--- src/rtl/lsu_ctrl_if.sv ---
// Request/response bundle between the execute stage and the load/store controller.
// Latency: none (wires only).
// Backpressure: req_ready gates acceptance; responses are unconditioned one-cycle pulses.
interface lsu_ctrl_if;
    logic        req_valid;
    logic        req_ready;
    logic        req_we;
    logic [1:0]  req_size;
    logic        req_signed;
    logic [31:0] req_addr;
    logic [31:0] req_wdata;
    logic        resp_valid;
    logic [31:0] resp_rdata;
    logic        resp_err;

    // Execute stage side.
    modport master (
        output req_valid, req_we, req_size, req_signed, req_addr, req_wdata,
        input  req_ready, resp_valid, resp_rdata, resp_err
    );

    // Controller side.
    modport slave (
        input  req_valid, req_we, req_size, req_signed, req_addr, req_wdata,
        output req_ready, resp_valid, resp_rdata, resp_err
    );
endinterface

--- src/rtl/lsu_ctrl.sv ---
// Load/store controller in front of a byte-addressed data memory (byte/half/word, RMW sub-word stores).
// Latency (accept edge to edge ending resp_valid): error 1, load 2, word store 2, sub-word store 3.
// Backpressure: one request in flight; req_ready only in IDLE; resp_valid has no backpressure.
// Ports: clk, rst_n; lsu (slave side of lsu_ctrl_if: req_* in, req_ready/resp_* out);
//        mem_raddr/mem_waddr/mem_in/mem_memwr to memory, mem_out combinational read data back.
module lsu_ctrl #(
    parameter int DEPTH = 256
) (
    input  logic        clk,
    input  logic        rst_n,
    lsu_ctrl_if.slave   lsu,
    output logic [31:0] mem_raddr,
    output logic [31:0] mem_waddr,
    output logic [31:0] mem_in,
    output logic        mem_memwr,
    input  logic [31:0] mem_out
);

    localparam logic [31:0] LAST_ADDR = 32'(DEPTH - 4);

    typedef enum logic [2:0] {
        IDLE,
        RD,
        RMW_RD,
        WR,
        RESP
    } state_t;

    state_t      state;
    logic [1:0]  size_q;
    logic        signed_q;
    logic [31:0] addr_q;
    logic [31:0] wbuf_q;    // holds store data, later the merged RMW word
    logic [31:0] rdata_q;
    logic        err_q;

    logic        req_err;
    logic [31:0] load_ext;
    logic [31:0] rmw_merge;

    // Request legality, evaluated on the live request while in IDLE.
    always_comb begin
        req_err = 1'b0;
        if (lsu.req_size == 2'b11)                                 req_err = 1'b1;
        if (lsu.req_size == 2'b01 && lsu.req_addr[0])              req_err = 1'b1;
        if (lsu.req_size == 2'b10 && lsu.req_addr[1:0] != 2'b00)   req_err = 1'b1;
        if (lsu.req_addr > LAST_ADDR)                              req_err = 1'b1;
    end

    // Load data extraction and extension from the little-endian read word.
    always_comb begin
        load_ext = mem_out;
        case (size_q)
            2'b00:   load_ext = signed_q ? {{24{mem_out[7]}},  mem_out[7:0]}
                                         : {24'h0, mem_out[7:0]};
            2'b01:   load_ext = signed_q ? {{16{mem_out[15]}}, mem_out[15:0]}
                                         : {16'h0, mem_out[15:0]};
            default: load_ext = mem_out;
        endcase
    end

    // Sub-word store: keep the upper bytes exactly as read so the 4-byte write
    // rewrites them with their current values.
    always_comb begin
        rmw_merge = mem_out;
        case (size_q)
            2'b00:   rmw_merge = {mem_out[31:8],  wbuf_q[7:0]};
            2'b01:   rmw_merge = {mem_out[31:16], wbuf_q[15:0]};
            default: rmw_merge = mem_out;
        endcase
    end

    always_ff @(posedge clk or negedge rst_n) begin
        if (!rst_n) begin
            state    <= IDLE;
            size_q   <= 2'b00;
            signed_q <= 1'b0;
            addr_q   <= 32'h0;
            wbuf_q   <= 32'h0;
            rdata_q  <= 32'h0;
            err_q    <= 1'b0;
        end else begin
            case (state)
                IDLE: begin
                    if (lsu.req_valid) begin
                        size_q   <= lsu.req_size;
                        signed_q <= lsu.req_signed;
                        addr_q   <= lsu.req_addr;
                        wbuf_q   <= lsu.req_wdata;
                        rdata_q  <= 32'h0;          // stores and errors return zero
                        err_q    <= req_err;
                        // Direction only steers the state path, so it is not kept.
                        if (req_err)                      state <= RESP;
                        else if (!lsu.req_we)             state <= RD;
                        else if (lsu.req_size == 2'b10)   state <= WR;
                        else                              state <= RMW_RD;
                    end
                end
                RD: begin
                    rdata_q <= load_ext;
                    state   <= RESP;
                end
                RMW_RD: begin
                    wbuf_q <= rmw_merge;
                    state  <= WR;
                end
                WR:      state <= RESP;
                RESP:    state <= IDLE;
                default: state <= IDLE;
            endcase
        end
    end

    // Strobes decode straight from the state register so they cannot glitch;
    // async reset of the state drops mem_memwr before the write negedge.
    assign lsu.req_ready  = (state == IDLE);
    assign lsu.resp_valid = (state == RESP);
    assign lsu.resp_rdata = rdata_q;
    assign lsu.resp_err   = err_q;
    assign mem_memwr      = (state == WR);
    assign mem_raddr      = addr_q;
    assign mem_waddr      = addr_q;
    assign mem_in         = wbuf_q;

endmodule
--- src/flat_wrapper.sv ---
// flat-port wrapper written by rule: the top's interface ports become plain ports
module lsu_ctrl_flat 
#(
    parameter int DEPTH = 256
)
  (clk, rst_n, mem_raddr, mem_waddr, mem_in, mem_memwr, mem_out, lsu_req_valid, lsu_req_we, lsu_req_size, lsu_req_signed, lsu_req_addr, lsu_req_wdata, lsu_req_ready, lsu_resp_valid, lsu_resp_rdata, lsu_resp_err);
  lsu_ctrl_if lsu_i ();
  input  logic clk;
  input  logic rst_n;
  output logic [31:0] mem_raddr;
  output logic [31:0] mem_waddr;
  output logic [31:0] mem_in;
  output logic mem_memwr;
  input  logic [31:0] mem_out;
  input wire logic [$bits(lsu_i.req_valid)-1:0] lsu_req_valid;
  input wire logic [$bits(lsu_i.req_we)-1:0] lsu_req_we;
  input wire logic [$bits(lsu_i.req_size)-1:0] lsu_req_size;
  input wire logic [$bits(lsu_i.req_signed)-1:0] lsu_req_signed;
  input wire logic [$bits(lsu_i.req_addr)-1:0] lsu_req_addr;
  input wire logic [$bits(lsu_i.req_wdata)-1:0] lsu_req_wdata;
  output wire logic [$bits(lsu_i.req_ready)-1:0] lsu_req_ready;
  output wire logic [$bits(lsu_i.resp_valid)-1:0] lsu_resp_valid;
  output wire logic [$bits(lsu_i.resp_rdata)-1:0] lsu_resp_rdata;
  output wire logic [$bits(lsu_i.resp_err)-1:0] lsu_resp_err;
  assign lsu_i.req_valid = lsu_req_valid;
  assign lsu_i.req_we = lsu_req_we;
  assign lsu_i.req_size = lsu_req_size;
  assign lsu_i.req_signed = lsu_req_signed;
  assign lsu_i.req_addr = lsu_req_addr;
  assign lsu_i.req_wdata = lsu_req_wdata;
  assign lsu_req_ready = lsu_i.req_ready;
  assign lsu_resp_valid = lsu_i.resp_valid;
  assign lsu_resp_rdata = lsu_i.resp_rdata;
  assign lsu_resp_err = lsu_i.resp_err;
  lsu_ctrl #(.DEPTH(DEPTH)) u_core (.clk(clk), .rst_n(rst_n), .lsu(lsu_i), .mem_raddr(mem_raddr), .mem_waddr(mem_waddr), .mem_in(mem_in), .mem_memwr(mem_memwr), .mem_out(mem_out));
endmodule
--- config.mk ---
export PLATFORM = ihp-sg13g2
export DESIGN_NAME = lsu_ctrl_flat
export DESIGN_NICKNAME = d
export VERILOG_FILES = /design/src/rtl/lsu_ctrl_if.sv /design/src/rtl/lsu_ctrl.sv /design/src/flat_wrapper.sv
export SDC_FILE = /design/constraint.sdc
export NUM_CORES = 1
export LEC_CHECK = 0
export ABC_AREA = 1
export BUFFER_PORTS_ARGS = -buffer_cell sg13g2_buf_2
export CAP_MARGIN = 25
export CORE_ASPECT_RATIO = 0.7
export CORE_MARGIN = 20
export CORE_UTILIZATION = 45
export CTS_BUF_LIST = sg13g2_buf_8
export CTS_CLUSTER_DIAMETER = 50
export DETAILED_ROUTE_END_ITERATION = 10
export PLACE_DENSITY = 0.79
export REMOVE_ABC_BUFFERS = 1
export SYNTH_ARGS = -nofsm -noshare
export SYNTH_HDL_FRONTEND = slang
export SYNTH_SLANG_ARGS = --single-unit
--- constraint.sdc ---
create_clock -name clk -period 0.9 [get_ports clk]
set_input_delay 0.045 -clock clk [delete_from_list [all_inputs] [get_ports clk]]
set_output_delay 0.045 -clock clk [all_outputs]
set_load 0.05 [all_outputs]
--- ihp-sg13g2_excerpts/config.mk ---
# Some lines of ihp-sg13g2/config.mk
# A value set with ?= is a default, which the design's own settings replace.
export DONT_USE_CELLS += \
sg13g2_lgcp_1 \
sg13g2_sighold \
sg13g2_slgcp_1 \
sg13g2_dfrbp_2
export CORE_MARGIN ?= 17.5
export PLACE_DENSITY ?= 0.65
export MIN_ROUTING_LAYER    ?= Metal2
export MAX_ROUTING_LAYER    ?= Metal5
--- ihp-sg13g2_excerpts/tech.lef ---
# Some lines of ihp-sg13g2/lef/sg13g2_tech.lef
LAYER Metal1
  TYPE ROUTING ;
  DIRECTION HORIZONTAL ;
  PITCH 0.42 ;
  WIDTH 0.16 ;
END Metal1
LAYER Metal2
  TYPE ROUTING ;
  DIRECTION VERTICAL ;
  PITCH 0.48 ;
  WIDTH 0.20 ;
END Metal2
LAYER Metal3
  TYPE ROUTING ;
  DIRECTION HORIZONTAL ;
  PITCH 0.42 ;
  WIDTH 0.20 ;
END Metal3
LAYER Metal4
  TYPE ROUTING ;
  DIRECTION VERTICAL ;
  PITCH 0.48 ;
  WIDTH 0.20 ;
END Metal4
LAYER Metal5
  TYPE ROUTING ;
  DIRECTION HORIZONTAL ;
  PITCH 0.42 ;
  WIDTH 0.20 ;
END Metal5
# Some lines of ihp-sg13g2/lef/sg13g2_stdcell.lef
SITE CoreSite
  CLASS CORE ;
  SIZE 0.48 BY 3.78 ;
END CoreSite
--- ihp-sg13g2_excerpts/setRC.tcl ---
# Some lines of ihp-sg13g2/setRC.tcl
# kohm/um and pF/um, for estimates until the routed wires are extracted.
set_layer_rc -layer Metal2 -resistance 2.53519E-03 -capacitance 1.69121E-04
set_layer_rc -layer Metal3 -resistance 1.54329E-03 -capacitance 1.82832E-04
set_layer_rc -layer Metal4 -resistance 6.31424E-04 -capacitance 1.66454E-04
set_layer_rc -layer Metal5 -resistance 6.84051E-04 -capacitance 8.57431E-05
set_wire_rc -signal -resistance 2.07259E-03 -capacitance 1.73072E-04
set_wire_rc -clock -resistance 2.48603E-03 -capacitance 1.44812E-04
--- ihp-sg13g2_excerpts/cells.lib ---
/* Parts of the Liberty data used for synthesis and timing (excerpt, values as in the source).
   Cells: for some kinds of gate, the type with the most total area after synthesis of run 1. Some
   cells of the worst setup path after layout of run 1 are included. Delay tables are given for some
   arcs of that path, cut to the rows and columns near its slews and loads. Of an arc's conditions,
   only those that set its delay on the path are kept. Further tables are examples, with their first
   few index points only. Other cells, attributes and tables are omitted. */
/* ihp-sg13g2/lib/sg13g2_stdcell_typ_1p20V_25C.lib */
library (sg13g2_stdcell_typ_1p20V_25C) {
  delay_model : table_lookup;
  capacitive_load_unit (1,pf);
  leakage_power_unit : "1pW";
  time_unit : "1ns";
  voltage_unit : "1V";
  nom_temperature : 25;
  nom_voltage : 1.2;
  operating_conditions (sg13g2_stdcell_typ_1p20V_25C) {
    process : 1;
    temperature : 25;
    voltage : 1.2;
  }
  lu_table_template (TIMING_DELAY_7x7ds1) {
    variable_1 : input_net_transition;
    variable_2 : total_output_net_capacitance;
  }
  power_lut_template (passive_POWER_7x1ds1) {
    variable_1 : input_transition_time;
  }
  cell (sg13g2_buf_1) {
    area : 7.2576;
    pin (X) {
      direction : "output";
      function : "A";
      max_capacitance : 0.3;
      timing () {
        related_pin : "A";
        timing_sense : positive_unate;
        timing_type : combinational;
        cell_rise (TIMING_DELAY_7x7ds1) {
          index_1 ("0.0186, 0.0966");
          index_2 ("0.001, 0.0234");
          values ( \
            "0.0497009, 0.115315", \
            "0.0829743, 0.149228" \
          );
        }
      }
    }
    pin (A) {
      direction : "input";
      capacitance : 0.00226339;
    }
  }
  cell (sg13g2_dfrbpq_1) {
    area : 48.9888;
    cell_leakage_power : 510.516;
    pin (Q) {
      direction : "output";
      function : "IQ";
      max_capacitance : 0.3;
    }
    pin (CLK) {
      direction : "input";
      capacitance : 0.00276968;
      internal_power () {
        rise_power (passive_POWER_7x1ds1) {
          index_1 ("0.0186, 0.0966");
          values ( \
            "0.0110468, 0.0106605" \
          );
        }
      }
    }
    pin (D) {
      direction : "input";
      capacitance : 0.00141962;
    }
    pin (RESET_B) {
      direction : "input";
      capacitance : 0.00508666;
    }
    ff (IQ,IQN) {
      clear : "RESET_B'";
      clocked_on : "CLK";
      next_state : "D";
    }
  }
  cell (sg13g2_dfrbpq_2) {
    area : 50.8032;
    pin (Q) {
      direction : "output";
      function : "IQ";
      max_capacitance : 0.6;
      timing () {
        related_pin : "CLK";
        timing_sense : non_unate;
        timing_type : rising_edge;
        cell_fall (TIMING_DELAY_7x7ds1) {
          index_1 ("0.0186, 0.0966, 0.174");
          index_2 ("0.001, 0.0468, 0.078");
          values ( \
            "0.166796, 0.229169, 0.264228", \
            "0.204373, 0.266674, 0.301771", \
            "0.229688, 0.291984, 0.327085" \
          );
        }
      }
    }
    pin (CLK) {
      direction : "input";
      capacitance : 0.00277906;
    }
    pin (D) {
      direction : "input";
      capacitance : 0.00142328;
    }
    pin (RESET_B) {
      direction : "input";
      capacitance : 0.00513072;
    }
    ff (IQ,IQN) {
      clear : "RESET_B'";
      clocked_on : "CLK";
      next_state : "D";
    }
  }
  cell (sg13g2_mux2_1) {
    area : 18.144;
    cell_leakage_power : 246.339;
    pin (X) {
      direction : "output";
      function : "(!S*A0)+(S*A1)";
      max_capacitance : 0.3;
    }
    pin (A0) {
      direction : "input";
      capacitance : 0.00278055;
    }
    pin (A1) {
      direction : "input";
      capacitance : 0.00288461;
    }
    pin (S) {
      direction : "input";
      capacitance : 0.00505031;
    }
  }
  cell (sg13g2_nand2_1) {
    area : 7.2576;
    cell_leakage_power : 81.2456;
    pin (Y) {
      direction : "output";
      function : "!(A*B)";
      max_capacitance : 0.3;
    }
    pin (A) {
      direction : "input";
      capacitance : 0.00288593;
    }
    pin (B) {
      direction : "input";
      capacitance : 0.00297812;
    }
  }
  cell (sg13g2_nor2_1) {
    area : 7.2576;
    cell_leakage_power : 82.9235;
    pin (Y) {
      direction : "output";
      function : "!(A+B)";
      max_capacitance : 0.3;
    }
    pin (A) {
      direction : "input";
      capacitance : 0.00304068;
    }
    pin (B) {
      direction : "input";
      capacitance : 0.00291906;
    }
  }
  cell (sg13g2_nor3_1) {
    area : 9.072;
    pin (Y) {
      direction : "output";
      function : "!(A+B+C)";
      max_capacitance : 0.3;
      timing () {
        related_pin : "A";
        timing_sense : negative_unate;
        timing_type : combinational;
        cell_rise (TIMING_DELAY_7x7ds1) {
          index_1 ("0.0186, 0.0966, 0.174");
          index_2 ("0.001, 0.0234");
          values ( \
            "0.0767666, 0.275602", \
            "0.10234, 0.302984", \
            "0.117871, 0.324683" \
          );
        }
      }
    }
    pin (A) {
      direction : "input";
      capacitance : 0.00301098;
    }
    pin (B) {
      direction : "input";
      capacitance : 0.00302226;
    }
    pin (C) {
      direction : "input";
      capacitance : 0.00289876;
    }
  }
  cell (sg13g2_o21ai_1) {
    area : 9.072;
    cell_leakage_power : 126.64;
    pin (Y) {
      direction : "output";
      function : "!((A1+A2)*B1)";
      max_capacitance : 0.3;
      timing () {
        related_pin : "B1";
        timing_sense : negative_unate;
        timing_type : combinational;
        when : "(!A1 * A2)";
        cell_fall (TIMING_DELAY_7x7ds1) {
          index_1 ("0.0186, 0.0966, 0.174");
          index_2 ("0.001, 0.0234, 0.039");
          values ( \
            "0.0305325, 0.125421, 0.189685", \
            "0.0513187, 0.164905, 0.230136", \
            "0.0623565, 0.198658, 0.268314" \
          );
        }
      }
    }
    pin (A1) {
      direction : "input";
      capacitance : 0.00337155;
    }
    pin (A2) {
      direction : "input";
      capacitance : 0.0033406;
    }
    pin (B1) {
      direction : "input";
      capacitance : 0.00320963;
    }
  }
}
; ---- Word-level counts from Yosys, hierarchy flattened
; Index checks and enable logic that the tools add are counted.
[totals]
rom_bits = 0
register_bits = 103
wordCells = 51
output_inout_bits = 132
n_memories = 0
ramBits = 0
latchBits = 0
inputBits = 103
[classes]
bitwise_logic = 0
n_eq_ne = 11
order_cmp = 1
add_sub_neg = 0
mux = 17
reduce_logical = 13
n_shift = 0
div = 0
n_mul = 0
[op_table]
columns = op, n
row1 = case mux 32 bit (2 select lines), 3
row2 = two-way mux 32 bit, 4
row3 = "> comparator 32 x 8 -> 1 bit, second input constant", 1
row4 = case mux 16 bit (2 select lines), 1
row5 = two-way mux 3 bit, 3
row6 = case mux 3 bit (3 select lines), 1
row7 = "== test 3 x 2 -> 1 bit, second input constant", 2
row8 = "!= test 2 bit, second input constant", 3
row9 = AND reduction 2 bit, 3
row10 = nonzero test 2 bit, 3
row11 = two-way mux 1 bit, 5
row12 = "== test 2 x 1 -> 1 bit, second input constant", 2
row13 = "== test 2 bit, second input constant", 2
row14 = AND reduction 4 bit, 1
row15 = "== test 3 x 1 -> 1 bit, second input constant", 1
row16 = "== test 3 bit, second input constant", 1
row17 = logical NOT 3 bit, 1
row18 = AND reduction 3 bit, 1
row19 = logical AND 1 bit, 2
row20 = logical NOT 2 bit, 1
row21 = OR reduction 2 bit, 1

; ---- Depth between registers and ports, before layout
; Gate-level depths: netlist of run 1.
[depth]
word_depth = 8
ltp_mapped = 11
depth_no_buf = 8

; ---- Worst setup path before layout of run 1
; No wires, ideal clock.
[synth_timing]
path_kind = reg-to-reg
start = register u_core.state[2]
end = register u_core.wbuf_q[6], in the netlist u_core.mem_in[6]
setup_time_ns = 0.124
stages_incl_launch_ff = 12
arrival_ns = 1.085
period_less_slack_ns = 1.209
setup_slack_ns = -0.309
path_buffers = 4
required_ns = 0.776
cell_sequence = dfrbpq_1 -> buf_4 -> nor2_2 -> inv_2 -> nor2_2 -> nand2_1 -> buf_4 -> o21ai_1 -> buf_4 -> buf_8 -> nor2_1 -> a21oi_1
[synth_between]
elab_chain_cells = 3
word_cells_on_any_way = 8
cone_classes = 4 x eq/ne / 1 x mux / 3 x reduce/logical
[synth_lines]
columns = element, line_no
row1 = "start, declared", lsu_ctrl.sv:29  ; state_t state;
row2 = "start signal, assigned", lsu_ctrl.sv:75  ; state <= IDLE;
row3 = "start signal, assigned", lsu_ctrl.sv:93  ; if (req_err) state <= RESP;
row4 = "start signal, assigned", lsu_ctrl.sv:94  ; else if (!lsu.req_we) state <= RD;
row5 = logical NOT 3 bit *, --
row6 = net lsu_req_ready, flat_wrapper.sv:21  ; output wire logic [$bits(lsu_i.req_ready)-1:0] lsu_req_ready;
row7 = != test 2 bit (no source line) or nonzero test 2 bit (tied branches), --
row8 = AND reduction 4 bit (no source line), --
row9 = "end signal, assigned", lsu_ctrl.sv:89  ; wbuf_q <= lsu.req_wdata;
row10 = "end signal, assigned", lsu_ctrl.sv:104  ; wbuf_q <= rmw_merge;
row11 = "end, declared", lsu_ctrl.sv:33  ; logic [31:0] wbuf_q;
; The timed path passes the listed nets; every way through them passes the cells marked *.
; A chain may end at the register's enable or synchronous reset.

; ---- Final worst setup path of run 1
[layout_timing]
start = register u_core.state[2]
end = register u_core.wbuf_q[19], in the netlist u_core.mem_in[19]
[layout_between]
elab_chain_cells = 3
word_cells_on_any_way = 6
cone_classes = 2 x eq/ne / 1 x mux / 3 x reduce/logical
[layout_lines]
columns = element, line_no
row1 = == test 3 x 2 -> 1 bit or logical NOT 3 bit (tied branches), lsu_ctrl.sv:83  ; case (state)
row2 = nonzero test 2 bit (no source line) or != test 2 bit (tied branches), --
row3 = AND reduction 2 bit (no source line), --
; Parallel ways exist; a longest one is shown, timed or not.

; ---- Cells and area after synthesis of run 1, for the excerpt's cell types
[synth_cells_by_type]
columns = lib_cell, n, total_area_um2
row1 = dfrbpq_1, 103, 5045.8
row2 = o21ai_1, 82, 743.9
row3 = nor2_1, 68, 493.5
row4 = mux2_1, 27, 489.9
row5 = nand2_1, 66, 479.0
row6 = buf_1, 42, 304.8
row7 = nor3_1, 19, 172.4
row8 = other types (16), 151, 1284.6
row9 = total, 558, 9013.9

; ---- Slew, load and delay along the final worst setup path of run 1
; Extracted parasitics: loads include the wires, and delays are computed at the effective capacitance, not at the whole load.
[layout_path_start]
path_kind = reg-to-reg
launch_clock_arrival_ns = 0.2281
[layout_arcs]
columns = lib_cell, pins, edges, wire_delay_in_ns, in_slew_ns, fanout, output_load_pF, cell_delay_ns, out_arrival_ns
row1 = dfrbpq_2, CLK->Q, rise->fall, 0.0000, 0.0327, 2, 0.0098, 0.1856, 0.4137
row2 = nor2_2, A->Y, fall->rise, 0.0000, 0.0288, 2, 0.0093, 0.0677, 0.4814
row3 = buf_1, A->X, rise->rise, 0.0000, 0.0571, 1, 0.0039, 0.0747, 0.5561
row4 = o21ai_1, B1->Y, rise->fall, 0.0000, 0.0270, 3, 0.0149, 0.0929, 0.6490
row5 = buf_1, A->X, fall->fall, 0.0003, 0.1040, 1, 0.0076, 0.1042, 0.7535
row6 = buf_4, A->X, fall->fall, 0.0001, 0.0349, 5, 0.0402, 0.0969, 0.8506
row7 = buf_4, A->X, fall->fall, 0.0012, 0.0444, 6, 0.0353, 0.0985, 0.9502
row8 = nor3_1, A->Y, fall->rise, 0.0000, 0.0408, 1, 0.0062, 0.1304, 1.0807
row9 = a21o_1, B1->X, rise->rise, 0.0001, 0.1130, 1, 0.0061, 0.1071, 1.1879
[layout_capture]
arrival_ns = 1.1880
required_ns = 1.0124
setup_slack_ns = -0.1756

==> flow_summary.ini, run 1 <==
[status]
status = finished with violations
failed_checks = fanout limit, setup timing

[floorplan]
die_h_um = 158
core_um2 = 19200
initial_utilization = 0.470
taps = 0
pin_count = 235
die_x_um = 209
die-area_um2 = 33100
std_cell_rows = 30

[layout]
regArea_um2 = 5050
diodes = 0
fin_area_um2 = 13800
multi_input_area_um2 = 3310
syn_to_final_growth_pct = 53.0
fin_cells = 891
layout-drive-gt1-share = 0.449
fillers = 828
final_nets = 987

[min_path]
min-delay-start = mem_out[7]
min_path_cells = 3
hp-class = primary input to flip-flop
hold_end = u_core.lsu.resp_rdata[7]

[place]
dpl.cell_count = 817
place_area_um2 = 11600
place_ws_ns = -0.141
io_buffers = 234
gp_congestion = 0.590
post-dp-hpwl_mm = 19.6

[synthesis]
syn_area_um2 = 9010
synthTopCellsByArea = dfrbpq_1 (56%), o21ai_1 (8.3%), nor2_1 (5.5%)
syn_avg_cell_area_um2 = 16.2
yosys.area.top_type_share = 0.560
netlist_instances = 558
yosys_warnings = 1
yosys-top-cells-count = dfrbpq_1 (103), o21ai_1 (82), nor2_1 (68)
synth_top_cell_by_area = dfrbpq_1
synth_most_common_cell = dfrbpq_1
synth-seq-cells = 103
synth_top_flop_cell = dfrbpq_1
ys_seq_area_frac = 0.560
synth.distinct_cells = 23

[global_route]
grt_pass1_wl_mm = 37.4
grt_util_all_layers = 0.0996
grt_max_degree = 17
grt_antenna_before_repair = 0
grt_pass1_vias = 4963
overflow = 0

[clock_tree]
clkTransAtPathRegs_ns = 0.03
cts-root-buf = buf_8
cts_tree = built
cts_buffer_depth = 2
cts_sinks = 103
clk_latency_ns = 0.23
h-tree-depth = 4
cts_buffers = 17

[drt]
wl_per_cell_um = 29.8
drtPass1Iterations = 4
wl_metal4_um = 665
metal2_length_mm = 15.4
metal3_length_mm = 10.5
num_vias = 4982
routed_wl_mm = 26.5
drcViolationCount = 0
drtAntennaViolNets = 0
drt-vias-per-instance = 5.59
initialDrtViolationCount = 305

[timing]
drv_slew = 0
setup_slack_ns = -0.176
skew_ns = 0.00590
worstMarginPinSlew_ns = 0.219
fmax_mhz = 930
period_needed_ns = 1.08
setup_viol = 99
hold_viol = 0
slew_headroom = 0.913
fin_crit_sh = 1.20
rsz0062_at_grt = yes
fanout_violations = 1

[setup_path]
r2r_cells = 8
r2r_end = u_core.mem_in[19]
worst-path-max-fanout = 6
required_ns = 1.01
worstPathArrival_ns = 1.19
reg2reg_slack_ns = -0.18
crit_type = flip-flop to flip-flop
cp-end-kind = flip-flop
cp-start-kind = flip-flop
rr_startpoint = u_core.state[2]

[job]
cap_violations = 0

[power_and_ir_drop]
vdd_drop_max_v = 0.0171
p_leak_nw = 474
finalPower_mw = 20.8
power_density_nw_per_um2 = 1510
through the flow:
stage               hold WS (ns)  setup TNS [ns]  utilization
finish                    0.0142           -8.33        0.720
global placement           0.218           -5.87        0.605
global route             0.00107          -13.46        0.720
floorplan                  0.142          -81.66            -
detailed placement         0.225           -7.58        0.605
CTS                   0.00000638           -7.67        0.683
critical path: stages (launching register included):
cell and delay [ns]:
dfrbpq_2 0.19, nor2_2 0.07, buf_1 0.07, o21ai_1 0.09, buf_1 0.10, buf_4 0.10, buf_4 0.10, nor3_1 0.13
a21o_1 0.11
cells in the final DEF (no fill, tap or decap), drive strengths merged, types with 2 or more instances in the layout:
master and n:
a21oi 21, dlygate4sd3 24, a21o 16, buf 363, nor3 19, nor2b 2, o21ai 82, nand2b 9
nand2 67, mux2 27, nand3 4, inv 79, dfrbpq 103, nor2 72
report_power, final:
part           total [mW]  internal, mW  switching [mW]
registers            8.94          8.20           0.738
clock network        2.55          1.41            1.14
logic                9.33          3.44            5.89
total                20.8          13.0            7.77
repair_timing:
action / CTS / global route
hold endpoints to repair: 18 / 6
setup buffers: 17 / 11
hold buffers: 18 / 6
endpoints found under the setup margin: 99 / 103
pin swaps: 14 / 23
resized for setup: 86 / 72
per-layer routing:
metal   up-vias  track usage  share of wire
Metal4        3            0          0.025
Metal3      125        0.145           0.40
Metal1     2500            -              -
Metal5        -            0        0.00023
Metal2     2354        0.268           0.58
sequential cells by signal, summed over array words and instances (netlist names):
register	cells
u_core.lsu.resp_rdata	32
u_core.mem_in	32
u_core.mem_raddr	32
u_core.state	3
u_core.size_q	2
u_core.lsu.resp_err	1
u_core.signed_q	1
cell families after synthesis:
kind of cell	count (synthesis)	share of synthesized area
AOI/OAI and AO/OA	119	0.126
and+or+nand+nor	176	0.152
DFF	103	0.560
muxes	27	0.0543
buffers and inverters	133	0.107
worst max-delay path by stage:
stage	from	end	depth (start not counted)
detailed placement	u_core.state[1]	u_core.mem_in[1]	8
finish	u_core.state[2]	u_core.mem_in[19]	8
global route	u_core.state[2]	u_core.mem_in[19]	8
floorplan	u_core.state[2]	u_core.mem_in[0]	7
global placement	u_core.state[1]	u_core.mem_in[29]	5
CTS	u_core.state[0]	u_core.mem_in[6]	9
final cells by class:
class,instances,area share
Clock inverter,9,0.00355
Clock buffer,17,0.0291
Sequential cell,103,0.366
Timing Repair Buffer,370,0.333
Inverter,70,0.0287
Multi-Input combinational cell,322,0.240
Note: power is estimated with default switching activity, not from simulation.
==> inputs of run 2 (changes only) <==
--- a/config.mk
+++ b/config.mk
@@ -10,11 +10,11 @@
 export CAP_MARGIN = 25
 export CORE_ASPECT_RATIO = 0.7
 export CORE_MARGIN = 20
-export CORE_UTILIZATION = 45
+export CORE_UTILIZATION = 50
 export CTS_BUF_LIST = sg13g2_buf_8
 export CTS_CLUSTER_DIAMETER = 50
 export DETAILED_ROUTE_END_ITERATION = 10
-export PLACE_DENSITY = 0.79
+export PLACE_DENSITY = 0.83
 export REMOVE_ABC_BUFFERS = 1
 export SYNTH_ARGS = -nofsm -noshare
 export SYNTH_HDL_FRONTEND = slang
==> constraint.sdc (replaced) <==
create_clock -name clk -period 1.2 [get_ports clk]
set_input_delay 0.06 -clock clk [delete_from_list [all_inputs] [get_ports clk]]
set_output_delay 0.06 -clock clk [all_outputs]
set_load 0.05 [all_outputs]
==> run 2 against run 1 <==
Compared with the run above: the run ends with fanout limit unresolved; cell area down 15%; global-route usage up 0.086 points; maximum frequency down 5.6%; clock skew up 0.0010 ns; worst setup slack better by 0.24 ns; non-clock buffer count down 51; final cell count down 5.7%; combinational power down 38%; clock-buffer cell count unchanged; critical endpoint is now u_core.mem_in[26]; largest cell class unchanged; highest routed layer is now Metal4.
==> flow_summary.ini, run 2 (synthesized netlist as in run 1, its figures left out) <==
[status]
failed_checks = fanout limit
status = finished with violations

[setup_path]
crit_type = flip-flop to flip-flop
r2r_cells = 7
required_ns = 1.32
cp-startpoint = u_core.state[0]
worst-path-max-fanout = 8
critical-path-top-delay-family = buffers and inverters
critPathSlowestCell = dfrbpq_1
path_cells = nor2_2, o21ai_1, buf_2, buf_2, buf_1, nor3_1, a21o_1
rr_startpoint = u_core.state[0]
cp.depth = 7
crit_buf_inv = 3
cp_common_cell = buf_2
worstPathArrival_ns = 1.26
cp-start-kind = flip-flop
cp-end-kind = flip-flop
reg2reg_slack_ns = 0.06
cp_slowest_stage_delay_ns = 0.18

[global_route]
grt_pass1_wl_mm = 34.8
grt_antenna_before_repair = 0
overflow = 0
grt_pass1_vias = 4852
grt_max_degree = 17
grt_util_all_layers = 0.100

[floorplan]
die-area_um2 = 30500
std_cell_rows = 29
taps = 0
die_h_um = 152
die_x_um = 200
core_um2 = 17600
initial_utilization = 0.513
pin_count = 235

[timing]
skew_ns = 0.00689
fmax_mhz = 878
fin_crit_sh = 0.950
hold_viol = 0
period_needed_ns = 1.14
tns_ns = 0
worstMarginPinSlew_ns = 0.301
setup_viol = 0
fanout_violations = 1
drv_slew = 0
slew_headroom = 0.880

[drt]
drtPass1Iterations = 4
initialDrtViolationCount = 216
drcViolationCount = 0
routed_wl_mm = 23.3
drt-vias-per-instance = 5.46
num_vias = 4584
wl_per_cell_um = 27.8
drtAntennaViolNets = 0

[clock_tree]
clkTransAtPathRegs_ns = 0.03
cts_buffers = 17
clk_latency_ns = 0.23
cts_tree = built
cts-root-buf = buf_8
cts_sinks = 103
h-tree-depth = 4
cts_buffer_depth = 2

[power_and_ir_drop]
vdd_drop_max_v = 0.0143
power_density_nw_per_um2 = 1220
p_leak_nw = 443
finalPower_mw = 14.3

[min_path]
hp-class = primary input to flip-flop
min-delay-start = mem_out[3]
min_path_cells = 3

[layout]
fin_cells = 840
final_nets = 936
diodes = 0
mostFrequentLayoutCell = buf_2
final_core_util = 0.670
fillers = 873
fin_area_um2 = 11800
syn_to_final_growth_pct = 30.7
layout_common_cells = buf_2 (247), dfrbpq_1 (102), o21ai_1 (82)
layout-drive-gt1-share = 0.332

[place]
place_area_um2 = 11200
post-dp-hpwl_mm = 19.5
gp_congestion = 0.587
dpl.cell_count = 805
io_buffers = 234

[job]
cap_violations = 0
run 2: where the power goes:
part	switching (mW)	total, mW	internal, mW
Clock	0.853	1.91	1.06
Combinational	4.10	5.79	1.69
Sequential	0.495	6.64	6.14
Total	5.45	14.3	8.89
run 2: layout make-up:
| class | instances | area, um^2 | share of cell area |
|---|---|---|---|
| multi-input combinational | 322 | 3010 | 0.255 |
| clock inverter | 9 | 49.0 | 0.00416 |
| sequential | 103 | 5050 | 0.429 |
| clock buffer | 17 | 401 | 0.0340 |
| timing repair buffer | 319 | 2880 | 0.245 |
| inverter | 70 | 394 | 0.0334 |
run 2: worst paths after layout:
check,to
worst min register to register,u_core.lsu.resp_err
min in group asynchronous,u_core.lsu.resp_rdata[9]
worst max register to register,u_core.mem_in[26]
worst max-delay path,u_core.mem_in[26]
max in group asynchronous,u_core.lsu.resp_rdata[0]
worst min-delay path,u_core.lsu.resp_rdata[3]
run 2: tightest hold or removal path: stages:
cell	delay, ns
buf_2	0.07
nand2_1	0.04
o21ai_1	0.04
run 2: metal layers:
layer / part of all wire / wire length (um) / vias up / GRT usage
Metal1: - / - / 2395 / -
Metal2: 0.51 / 11900 / 2093 / 0.241
Metal3: 0.46 / 10800 / 96 / 0.167
Metal4: 0.027 / 628 / 0 / 0.000716
Metal5: 0 / 0 / - / 0
run 2: repair_timing:
action,4_1_cts,5_1_grt
pin swaps,0,4
setup buffers,0,5
endpoints found under the setup margin,2,60
gates resized for setup,1,8
hold buffers,5,0
cloned,0,0
hold endpoints to repair,5,0
run 2: per-stage QoR:
step                      setup slack, ns  hold slack, ns
after floorplan                     -1.13           0.157
after global placement             0.0693           0.233
after detailed placement          0.00691           0.242
after CTS                          0.0102         0.00151
after global routing            -0.000147         0.00624
final                              0.0605          0.0166
